[config.mk]
export PLATFORM = asap7
export DESIGN_NAME = pipeline_hazard_controller_flat
export DESIGN_NICKNAME = d
export VERILOG_FILES = /design/src/rtl/hazard_pkg.sv /design/src/rtl/pipeline_hazard_controller_if.sv /design/src/rtl/load_use_detect.sv /design/src/rtl/pipeline_hazard_controller.sv /design/src/flat_wrapper.sv
export SDC_FILE = /design/constraint.sdc
export NUM_CORES = 1
export LEC_CHECK = 0
export ABC_CLOCK_PERIOD_IN_PS = 160
export BUFFER_PORTS_ARGS = -buffer_cell BUFx3_ASAP7_75t_R
export CAP_MARGIN = 20
export CORE_MARGIN = 2
export CORE_UTILIZATION = 46
export CORNER = BC
export DETAILED_ROUTE_END_ITERATION = 7
export PLACE_DENSITY = 0.77
export SLEW_MARGIN = 20
export SYNTH_ARGS = -nofsm -noshare
export SYNTH_HDL_FRONTEND = slang
export SYNTH_SLANG_ARGS = --single-unit
export TNS_END_PERCENT = 1
[constraint.sdc]
# times in ps, capacitances in fF
create_clock -name clock -period 160 [get_ports clock]
set_input_delay 8 -clock clock [delete_from_list [all_inputs] [get_ports clock]]
set_output_delay 8 -clock clock [all_outputs]
set_load 1 [all_outputs]
[src/rtl/hazard_pkg.sv]
// Shared encodings for the pipeline hazard controller: FSM state values and default miss timeout.
package hazard_pkg;

    typedef enum logic [1:0] {
        RUN    = 2'd0,
        DMISS  = 2'd1,
        IMISS  = 2'd2,
        BUBBLE = 2'd3
    } hazState_t;

    localparam int DEFAULT_MISS_TIMEOUT = 64;
    localparam int MISS_CNT_W           = 8;

    function automatic logic isMiss(input hazState_t s);
        return (s == DMISS) || (s == IMISS);
    endfunction

endpackage

[src/rtl/pipeline_hazard_controller_if.sv]
// Hazard status in / stage-register enables out. stallCycles is present only with HAZARD_PERF_EN.
interface pipeline_hazard_controller_if
`ifdef HAZARD_PERF_EN
    #(parameter int PERF_W = 32)
`endif
    ;
    logic       iHit;
    logic       dReq;
    logic       dHit;
    logic [4:0] ifIdRs;
    logic [4:0] ifIdRt;
    logic [4:0] idExRt;
    logic       idExMemRead;
    logic       branchTaken;
    logic       jumpSignal;

    logic       pcWrite;
    logic       ifIdWrite;
    logic       idExHit;
    logic       exMemWrite;
    logic       memWbWrite;
    logic       ifIdFlush;
    logic       idExFlush;
    logic       missTimeout;
    logic [1:0] state;
`ifdef HAZARD_PERF_EN
    logic [PERF_W-1:0] stallCycles;

    modport master (
        output iHit, dReq, dHit, ifIdRs, ifIdRt, idExRt, idExMemRead, branchTaken, jumpSignal,
        input  pcWrite, ifIdWrite, idExHit, exMemWrite, memWbWrite, ifIdFlush, idExFlush,
        input  missTimeout, state, stallCycles
    );
    modport slave (
        input  iHit, dReq, dHit, ifIdRs, ifIdRt, idExRt, idExMemRead, branchTaken, jumpSignal,
        output pcWrite, ifIdWrite, idExHit, exMemWrite, memWbWrite, ifIdFlush, idExFlush,
        output missTimeout, state, stallCycles
    );
`else
    modport master (
        output iHit, dReq, dHit, ifIdRs, ifIdRt, idExRt, idExMemRead, branchTaken, jumpSignal,
        input  pcWrite, ifIdWrite, idExHit, exMemWrite, memWbWrite, ifIdFlush, idExFlush,
        input  missTimeout, state
    );
    modport slave (
        input  iHit, dReq, dHit, ifIdRs, ifIdRt, idExRt, idExMemRead, branchTaken, jumpSignal,
        output pcWrite, ifIdWrite, idExHit, exMemWrite, memWbWrite, ifIdFlush, idExFlush,
        output missTimeout, state
    );
`endif

endinterface

[src/rtl/load_use_detect.sv]
// Combinational load-use comparator: a load in ID/EX writes a register the ID instruction reads.
module load_use_detect (
    input  logic       idExMemRead,
    input  logic [4:0] idExRt,
    input  logic [4:0] ifIdRs,
    input  logic [4:0] ifIdRt,
    output logic       loadUse
);

    // $zero is never a real dependency.
    assign loadUse = idExMemRead && (idExRt != 5'd0) &&
                     ((idExRt == ifIdRs) || (idExRt == ifIdRt));

endmodule

[src/rtl/pipeline_hazard_controller.sv]
// Stall/flush sequencer for the 5-stage pipeline: RUN/DMISS/IMISS/BUBBLE FSM, miss timeout,
// and an optional stall counter enabled by HAZARD_PERF_EN.
module pipeline_hazard_controller
    import hazard_pkg::*;
#(
    parameter int MISS_TIMEOUT = DEFAULT_MISS_TIMEOUT,
    parameter int PERF_W       = 32
) (
    input  logic                          clock,
    input  logic                          resetN,
    pipeline_hazard_controller_if.slave   hz
);

    localparam logic [MISS_CNT_W-1:0] TIMEOUT_CNT = MISS_CNT_W'(MISS_TIMEOUT - 1);
    localparam logic [MISS_CNT_W-1:0] CNT_MAX     = {MISS_CNT_W{1'b1}};

    if (MISS_TIMEOUT < 2 || MISS_TIMEOUT > 255 || PERF_W < 1) begin : gBadParam
        $error("pipeline_hazard_controller: parameter out of range");
    end

    hazState_t             stateQ;
    hazState_t             stateD;
    logic [MISS_CNT_W-1:0] missCnt;
    logic                  missTimeoutQ;
    logic                  loadUse;
    logic                  pcWr, ifIdWr, idExWr, exMemWr, memWbWr;
    logic                  ifIdFl, idExFl;

    load_use_detect uLoadUse (
        .idExMemRead (hz.idExMemRead),
        .idExRt      (hz.idExRt),
        .ifIdRs      (hz.ifIdRs),
        .ifIdRt      (hz.ifIdRt),
        .loadUse     (loadUse)
    );

    always_comb begin
        stateD  = RUN;
        pcWr    = 1'b1;
        ifIdWr  = 1'b1;
        idExWr  = 1'b1;
        exMemWr = 1'b1;
        memWbWr = 1'b1;
        ifIdFl  = 1'b0;
        idExFl  = 1'b0;
        if (hz.dReq && !hz.dHit) begin
            // Freeze everything; a pending branch stays in EX/MEM and is taken after the miss.
            pcWr    = 1'b0;
            ifIdWr  = 1'b0;
            idExWr  = 1'b0;
            exMemWr = 1'b0;
            memWbWr = 1'b0;
            stateD  = DMISS;
        end else if (hz.branchTaken || hz.jumpSignal) begin
            ifIdFl = 1'b1;
            idExFl = 1'b1;
            stateD = RUN;
        end else if (loadUse && (stateQ != BUBBLE)) begin
            pcWr   = 1'b0;
            ifIdWr = 1'b0;
            idExFl = 1'b1;
            stateD = BUBBLE;
        end else if (!hz.iHit) begin
            pcWr   = 1'b0;
            ifIdWr = 1'b0;
            idExFl = 1'b1;
            stateD = IMISS;
        end
    end

    always_ff @(posedge clock or negedge resetN) begin
        if (!resetN) begin
            stateQ       <= RUN;
            missCnt      <= '0;
            missTimeoutQ <= 1'b0;
        end else begin
            stateQ <= stateD;
            // DMISS->IMISS keeps counting: it is one continuous miss from the pipeline's view.
            if ((stateD == RUN) || (stateD == BUBBLE)) begin
                missCnt <= '0;
            end else if (isMiss(stateQ) && (missCnt != CNT_MAX)) begin
                missCnt <= missCnt + 1'b1;
            end
            if (isMiss(stateQ) && (missCnt == TIMEOUT_CNT)) begin
                missTimeoutQ <= 1'b1;
            end
        end
    end

    assign hz.pcWrite     = resetN & pcWr;
    assign hz.ifIdWrite   = resetN & ifIdWr;
    assign hz.idExHit     = resetN & idExWr;
    assign hz.exMemWrite  = resetN & exMemWr;
    assign hz.memWbWrite  = resetN & memWbWr;
    assign hz.ifIdFlush   = resetN & ifIdFl;
    assign hz.idExFlush   = resetN & idExFl;
    assign hz.missTimeout = missTimeoutQ;
    assign hz.state       = stateQ;

`ifdef HAZARD_PERF_EN
    logic [PERF_W-1:0] stallCnt;

    always_ff @(posedge clock or negedge resetN) begin
        if (!resetN) begin
            stallCnt <= '0;
        end else if (!pcWr) begin
            stallCnt <= stallCnt + 1'b1;
        end
    end

    assign hz.stallCycles = stallCnt;
`endif

endmodule

[src/flat_wrapper.sv]
// flat-port wrapper written by rule: the top's interface ports become plain ports
module pipeline_hazard_controller_flat import hazard_pkg::*;
#(
    parameter int MISS_TIMEOUT = DEFAULT_MISS_TIMEOUT,
    parameter int PERF_W       = 32
)
  (clock, resetN, hz_iHit, hz_dReq, hz_dHit, hz_ifIdRs, hz_ifIdRt, hz_idExRt, hz_idExMemRead, hz_branchTaken, hz_jumpSignal, hz_pcWrite, hz_ifIdWrite, hz_idExHit, hz_exMemWrite, hz_memWbWrite, hz_ifIdFlush, hz_idExFlush, hz_missTimeout, hz_state);
  pipeline_hazard_controller_if hz_i ();
  input  logic clock;
  input  logic resetN;
  input wire logic [$bits(hz_i.iHit)-1:0] hz_iHit;
  input wire logic [$bits(hz_i.dReq)-1:0] hz_dReq;
  input wire logic [$bits(hz_i.dHit)-1:0] hz_dHit;
  input wire logic [$bits(hz_i.ifIdRs)-1:0] hz_ifIdRs;
  input wire logic [$bits(hz_i.ifIdRt)-1:0] hz_ifIdRt;
  input wire logic [$bits(hz_i.idExRt)-1:0] hz_idExRt;
  input wire logic [$bits(hz_i.idExMemRead)-1:0] hz_idExMemRead;
  input wire logic [$bits(hz_i.branchTaken)-1:0] hz_branchTaken;
  input wire logic [$bits(hz_i.jumpSignal)-1:0] hz_jumpSignal;
  output wire logic [$bits(hz_i.pcWrite)-1:0] hz_pcWrite;
  output wire logic [$bits(hz_i.ifIdWrite)-1:0] hz_ifIdWrite;
  output wire logic [$bits(hz_i.idExHit)-1:0] hz_idExHit;
  output wire logic [$bits(hz_i.exMemWrite)-1:0] hz_exMemWrite;
  output wire logic [$bits(hz_i.memWbWrite)-1:0] hz_memWbWrite;
  output wire logic [$bits(hz_i.ifIdFlush)-1:0] hz_ifIdFlush;
  output wire logic [$bits(hz_i.idExFlush)-1:0] hz_idExFlush;
  output wire logic [$bits(hz_i.missTimeout)-1:0] hz_missTimeout;
  output wire logic [$bits(hz_i.state)-1:0] hz_state;
  assign hz_i.iHit = hz_iHit;
  assign hz_i.dReq = hz_dReq;
  assign hz_i.dHit = hz_dHit;
  assign hz_i.ifIdRs = hz_ifIdRs;
  assign hz_i.ifIdRt = hz_ifIdRt;
  assign hz_i.idExRt = hz_idExRt;
  assign hz_i.idExMemRead = hz_idExMemRead;
  assign hz_i.branchTaken = hz_branchTaken;
  assign hz_i.jumpSignal = hz_jumpSignal;
  assign hz_pcWrite = hz_i.pcWrite;
  assign hz_ifIdWrite = hz_i.ifIdWrite;
  assign hz_idExHit = hz_i.idExHit;
  assign hz_exMemWrite = hz_i.exMemWrite;
  assign hz_memWbWrite = hz_i.memWbWrite;
  assign hz_ifIdFlush = hz_i.ifIdFlush;
  assign hz_idExFlush = hz_i.idExFlush;
  assign hz_missTimeout = hz_i.missTimeout;
  assign hz_state = hz_i.state;
  pipeline_hazard_controller #(.MISS_TIMEOUT(MISS_TIMEOUT), .PERF_W(PERF_W)) u_core (.clock(clock), .resetN(resetN), .hz(hz_i));
endmodule
==> impl_metrics.json, run 1 <==
{
  "power_w": 0.000253,
  "fin_crit_sh_pct": 110,
  "critPathKind": "flip-flop to output pin",
  "p_leak_nw": 11.6,
  "syn_area_sq_um": 12.5,
  "synth_cell_types": 24,
  "fin_nets": 181,
  "synth.avg_cell_area_sq_um": 0.135,
  "drt_iter0_markers": 17,
  "final_util_pct": 75.4,
  "fin_crit_ps": 176,
  "dieArea_sq_um": 85.0,
  "grt_max_degree": 12,
  "worst_slew_pin_slew_ps": 42.1,
  "clock_sinks": 11,
  "via_count": 1054,
  "die_w_um": 9.22,
  "clockBufferDepth": 2,
  "arrival_ps": 168,
  "diodes": 0,
  "synth_xor_area_share_pct": 16.8,
  "synth_ff_type": "DFFASRHQNx1",
  "clock_latency_ps": 30,
  "cp_max_fo": 3,
  "dieHeight_um": 9.22,
  "fmax_mhz": 5680,
  "ir_worst_vdd_v": 0.00699,
  "routedWlPerCell_um": 1.57,
  "ios": 33,
  "synth-async-reset-ratio_pct": 100,
  "rows": 18,
  "drive_gt1_share_pct": 53.5,
  "first_pass_iters": 2,
  "setup_viol": 11,
  "fill_cells": 145,
  "start_util_pct": 50.2,
  "drv_cap": 0,
  "synthTopCellsByCount": "13 x INVx1, 11 x DFFASRHQNx1, 11 x XOR2x2, 8 x NAND2x1, 6 x NOR2x1",
  "yosysTopAreaCell": "DFFASRHQNx1",
  "final_cell_count_no_fill": 193,
  "setup_ws_ps": -16.1,
  "synth_top_area_share_pct": 33.3,
  "grt_pass1_wl_um": 513,
  "rsz0062_at_grt": "yes",
  "portBuffers": 32,
  "synthCells": 93,
  "synth-seq-cells": 11,
  "max-slew-margin-rel_pct": 86.8,
  "status": "finished, violations left",
  "p_per_area_mw_per_mm2": 13500,
  "fin_setup_tns_ps": -117,
  "gp_congestion": 0.511,
  "wl_um": 303,
  "clk_pin_slew_ps": 15,
  "ant_nets": 0,
  "maxSlewViolCount": 0,
  "end_kind": "output pin",
  "cp.required_ps": 152,
  "synth_simple_gate_area_share_pct": 26.2,
  "clock_skew_ps": 2.22,
  "synth_warnings": 1,
  "violations": "setup timing",
  "place_inst": 179,
  "dp_hpwl_um": 261,
  "hold_viol_final": 0,
  "root_buffer": "BUFx2",
  "track_usage_pct": 4.66,
  "synth-compound-area-share_pct": 15.8,
  "synthAdderAreaFrac_pct": 0,
  "yosysMostFrequentCell": "INVx1",
  "vias_per_cell": 5.46,
  "ys_seq_area_share_pct": 33.3,
  "hold_path.class": "input pin to flip-flop",
  "synthToLayoutAreaGrowth_pct": 50.2,
  "synthTopCellsByArea": "DFFASRHQNx1 33%, XOR2x2 14%, NAND2x1 5.6%",
  "drc": 0,
  "synth_comb_area_leader": "simple AND/OR/NAND/NOR gates",
  "grt_remaining_overflow": 0,
  "h-tree-depth": 1,
  "worstSetupStartpointType": "flip-flop",
  "cts_tree": "done",
  "grt_pass1_vias": 1089,
  "numCtsBuffers": 3,
  "core_area_sq_um": 24.9
}
through the flow:
stage	setup WS, ps	hold slack, ps	area (sq um)
detailed placement	-6.11	12.2	17.6
CTS	-15.8	0.549	18.8
global route	-22.8	1.98	18.8
floorplan	-15.2	-8.90	13.0
global placement	-4.10	12.3	17.6
finish	-16.1	2.25	18.8
repair_timing:
| action | 4_1_cts | 5_1_grt |
|---|---|---|
| setup endpoints to repair | 11 | 13 |
| setup buffers | 3 | 0 |
| hold buffers | 7 | 0 |
| gates resized for setup | 1 | 0 |
| endpoints found under the hold margin | 13 | 0 |
| pin swaps | 4 | 4 |
worst max-delay path, stage by stage (launching register included):
cell and delay (ps):
DFFASRHQNx1 45, BUFx3 16, OA21x2 17, NAND2x1 8, AO21x2 22, AO21x1 18, BUFx3 14
sequential cells by signal, indices dropped and copies added (netlist names):
name	flops
u_core.missCnt	8
u_core.hz.state	2
u_core.hz.missTimeout	1
per-layer routing:
metal	vias up	track usage [%]	wire, um
M3	74	9.47	146
M4	16	2.67	43
M7	-	0	0
M1	431	-	-
M6	0	0	0
M2	533	7.89	93
M5	0	2.80	19
final timing paths:
path	start	slack (ps)	endpoint	cells past startpoint
max in group asynchronous	resetN	143	u_core.missCnt[7]	3
min in group asynchronous	resetN	4	u_core.missCnt[2]	3
max	u_core.hz.state[1]	-16	hz_ifIdWrite	6
max reg2reg	u_core.hz.state[1]	-15	u_core.missCnt[5]	5
min	hz_iHit	2	u_core.hz.state[1]	3
min reg2reg	u_core.hz.missTimeout	46	u_core.hz.missTimeout	2
logic make-up (layout without fill, tap and decap cells):
| logic type | Yosys count | count (layout) |
|---|---|---|
| other | 1 | 11 |
| AND/OR/NAND/NOR | 34 | 34 |
| AO/OA/AOI/OAI | 16 | 16 |
| buffers and inverters | 18 | 72 |
| flip-flops | 11 | 11 |
| XOR/XNOR | 13 | 13 |
power breakdown:
group | switching [W] | internal [W] | leakage, nW
sequential | 0.00000179 | 0.0000615 | 1.11
combinational | 0.0000341 | 0.0000523 | 10.1
clock | 0.0000362 | 0.0000670 | 0.359
placed cells by master, fill, tap and decap left out, types with 2 or more instances in the layout:
master / instances
AND3x1: 5
AND4x2: 5
AO21x1: 3
AOI21x1: 2
BUFx2: 10
BUFx3: 48
DFFASRHQNx1: 11
INVx1: 13
NAND2x1: 8
NOR2x1: 6
OA211x2: 2
OAI21x1: 4
OR2x2: 2
OR4x1: 3
OR5x1: 4
TIEHIx1: 11
XOR2x2: 11
area by class of cell:
type / count / area (sq um) / area share [%]
timing repair buffer: 55 / 4.71 / 25.0
tie: 11 / 0.481 / 2.56
multi-input combinational: 63 / 7.38 / 39.2
tap: 36 / 1.05 / 5.58
sequential: 11 / 4.17 / 22.2
clock buffer: 4 / 0.452 / 2.40
inverter: 13 / 0.569 / 3.02
(Power assumes the default switching activity.)
==> inputs of run 2 (changes only) <==
Settings changed: ABC_CLOCK_PERIOD_IN_PS 160 to 169, CORE_UTILIZATION 46 to 50, PLACE_DENSITY 0.77 to 0.8, SYNTH_HIERARCHICAL set to 1, SYNTH_MINIMUM_KEEP_SIZE set to 0.
Clock period 160 ps to 169 ps, I/O delays scaled along.
==> run 2 against run 1 <==
  * The run now ends clean
  * Design area is 5.2% lower
  * Via count is 3.3% lower
  * Sequential share of layout area is 1.2 points higher
  * Register-to-register slack better by 17 ps
  * Non-clock buffer count is 3 lower
  * Setup slack better by 18 ps
  * Combinational power is 7.6% lower
  * Total power is 19% lower
  * Clock-buffer cell count stayed put
  * Sequential cell count stayed put
  * Critical path depth is 1 lower
  * Largest cell class unchanged
==> impl_metrics.json, run 2 <==
{
  "power.share.clock_pct": 31.4,
  "p_leak_nw": 10.6,
  "synth_warnings": 34,
  "power.switching_w": 0.0000670,
  "cpMaxStageDelayCell": "DFFASRHQNx1",
  "syn_area_sq_um": 12.1,
  "intPower_w": 0.000137,
  "cp.required_ps": 187,
  "die_w_um": 8.92,
  "dieArea_sq_um": 79.5,
  "fmax_mhz": 5990,
  "routedWlPerCell_um": 1.57,
  "drive_gt1_share_pct": 53.7,
  "start_util_pct": 54.2,
  "core_area_sq_um": 22.3,
  "synthToLayoutAreaGrowth_pct": 47.4,
  "multi_input_area_sq_um": 6.95,
  "ys_seq_area_share_pct": 34.5,
  "cts_tree": "done",
  "setup_viol": 0,
  "drt_iter0_markers": 12,
  "clock_skew_ps": 1.51,
  "synth.avg_cell_area_sq_um": 0.138,
  "power.share.switching_pct": 32.9,
  "fin_crit_ps": 167,
  "synth_top_area_share_pct": 34.5,
  "final_common_cell": "BUFx3",
  "largest_reg_flops": 8,
  "diodes": 0,
  "clock_sinks": 11,
  "finalHoldWorstSlack_ps": 3.82,
  "synth-async-reset-ratio_pct": 100,
  "rows": 17,
  "rsz0062_at_grt": "yes",
  "synth_cell_types": 28,
  "top_register": "u_core/missCnt",
  "drc": 0,
  "root_buffer": "BUFx2",
  "grt_remaining_overflow": 0,
  "grt_pass1_vias": 1041,
  "grtUsagem2_pct": 8.33,
  "final_cell_count_no_fill": 183,
  "end_kind": "flip-flop",
  "cp_max_fo": 4,
  "portBuffers": 32,
  "critPathKind": "flip-flop to flip-flop",
  "ir_worst_vdd_v": 0.00535,
  "place_inst": 170,
  "synth_ff_type": "DFFASRHQNx1",
  "crit_buf_inv": 1,
  "yosysTopAreaCell": "DFFASRHQNx1",
  "via_count": 1019,
  "synthTopCellsByArea": "DFFASRHQNx1 34%, XNOR2x2 9.3%, XNOR2x1 5.8%",
  "final-seq-area_sq_um": 4.17,
  "gr-usage-m3_pct": 8.80,
  "gp_congestion": 0.517,
  "maxSlewViolCount": 0,
  "hold_path.class": "input pin to async pin",
  "clock_latency_ps": 29,
  "fill_cells": 122,
  "grt_pass1_wl_um": 475,
  "status": "completed",
  "power_w": 0.000204,
  "dieHeight_um": 8.92,
  "clk_pin_slew_ps": 15,
  "combinationalPowerShare_pct": 39.2,
  "synthTopCellsByCount": "11 x DFFASRHQNx1, 11 x INVx1, 7 x XNOR2x2, 5 x OAI21x1",
  "crit_chain": "BUFx3 -> XOR2x2 -> OA211x2 -> AND5x1 -> AO21x1",
  "max-slew-margin-rel_pct": 88.8,
  "track_usage_pct": 4.66,
  "h-tree-depth": 1,
  "grtUsagem4_pct": 3.31,
  "ios": 33,
  "worstSetupStartpointType": "flip-flop",
  "dp_hpwl_um": 244,
  "synth-seq-cells": 11,
  "p_seq_share_pct": 29.4,
  "wl_um": 288,
  "grt_max_degree": 12,
  "final_cell_mix": "43 x BUFx3, 12 x BUFx2, 11 x INVx1, 11 x DFFASRHQNx1, 11 x TIEHIx1",
  "numCtsBuffers": 3,
  "crit_family": "flip-flops",
  "arrival_ps": 185,
  "grt.busiest_layer": "M3",
  "max_stage_delay_ps": 45,
  "vias_per_cell": 5.57,
  "p_per_area_mw_per_mm2": 11400,
  "first_pass_iters": 3,
  "worst_slew_pin_slew_ps": 35.9,
  "synthCells": 88,
  "fin_nets": 173,
  "fin_crit_sh_pct": 98.8,
  "clockBufferDepth": 2,
  "drv_cap": 0,
  "hold_viol_final": 0,
  "ant_nets": 0
}
==> run 2: path summary, 6_finish.rpt <==
check,slack [ps],to,startpoint,cells past startpoint
worst min-delay path,4,u_core/missCnt[7],resetN,3
max in group asynchronous,154,u_core/missCnt[5],resetN,3
worst max register to register,2,u_core/missCnt[5],u_core/hz.state[1],5
worst max-delay path,2,u_core/missCnt[5],u_core/hz.state[1],5
worst min register to register,47,u_core/hz.missTimeout,u_core/hz.missTimeout,2
min in group clock,11,u_core/hz.state[0],hz_jumpSignal,4
==> run 2: repair_timing <==
| item | in CTS | in global routing |
|---|---|---|
| pin swaps | 3 | 3 |
| resized for setup | 0 | 1 |
| setup buffers | 1 | 1 |
| hold buffers | 8 | 0 |
| endpoints found under the hold margin | 13 | 0 |
| endpoints found under the setup margin | 3 | 4 |
==> run 2: power by group through the flow <==
stage | sequential [W] | clock, W | combinational [W]
6_report | 0.0000599 | 0.0000639 | 0.0000799
3_5_place_dp | 0.0000617 | 0 | 0.0000753
2_1_floorplan | 0.0000618 | 0 | 0.0000414
3_3_place_gp | 0.0000617 | 0 | 0.0000748
5_1_grt | 0.0000600 | 0.0000664 | 0.0000836
4_1_cts | 0.0000599 | 0.0000645 | 0.0000801
==> run 2: layer usage <==
metal	share of wire (%)	wire, um
M2	34	97
M3	45	131
M4	14	41
M5	6.3	18
M6	0	0
M7	0	0
==> run 2: cells by family after synthesis <==
| kind of cell | Yosys count | share of synthesized area, % |
|---|---|---|
| and+or+nand+nor | 29 | 22.8 |
| AOI/OAI and AO/OA | 19 | 18.3 |
| other | 1 | 0.361 |
| buffers and inverters | 16 | 7.71 |
| DFF | 11 | 34.5 |
| xor gates and xnor gates | 12 | 16.4 |
==> run 2: cell type report <==
cell class	count	share of cell area, %
Clock buffer	4	1.64
Inverter	11	2.70
Multi-Input combinational cell	60	39.0
Sequential cell	11	23.4
Tap cell	34	5.56
Tie cell	11	2.70
Timing Repair Buffer	52	25.0
==> run 2: tightest hold or removal path: stages <==
cell and delay (ps):
BUFx2 10, BUFx3 12, BUFx2 24
==> run 2: stage by stage <==
step	cell area [sq um]	worst slack (ps)	util, %	setup TNS, ps
after global placement	16.8	-6.34	75.5	-36.8
after CTS	17.7	0.584	79.4	0
after global routing	17.8	-0.0194	79.9	-0.0194
after floorplan	12.5	-4.61	-	-4.61
final	17.8	2.01	79.9	0
after detailed placement	16.8	-7.76	75.5	-44.4
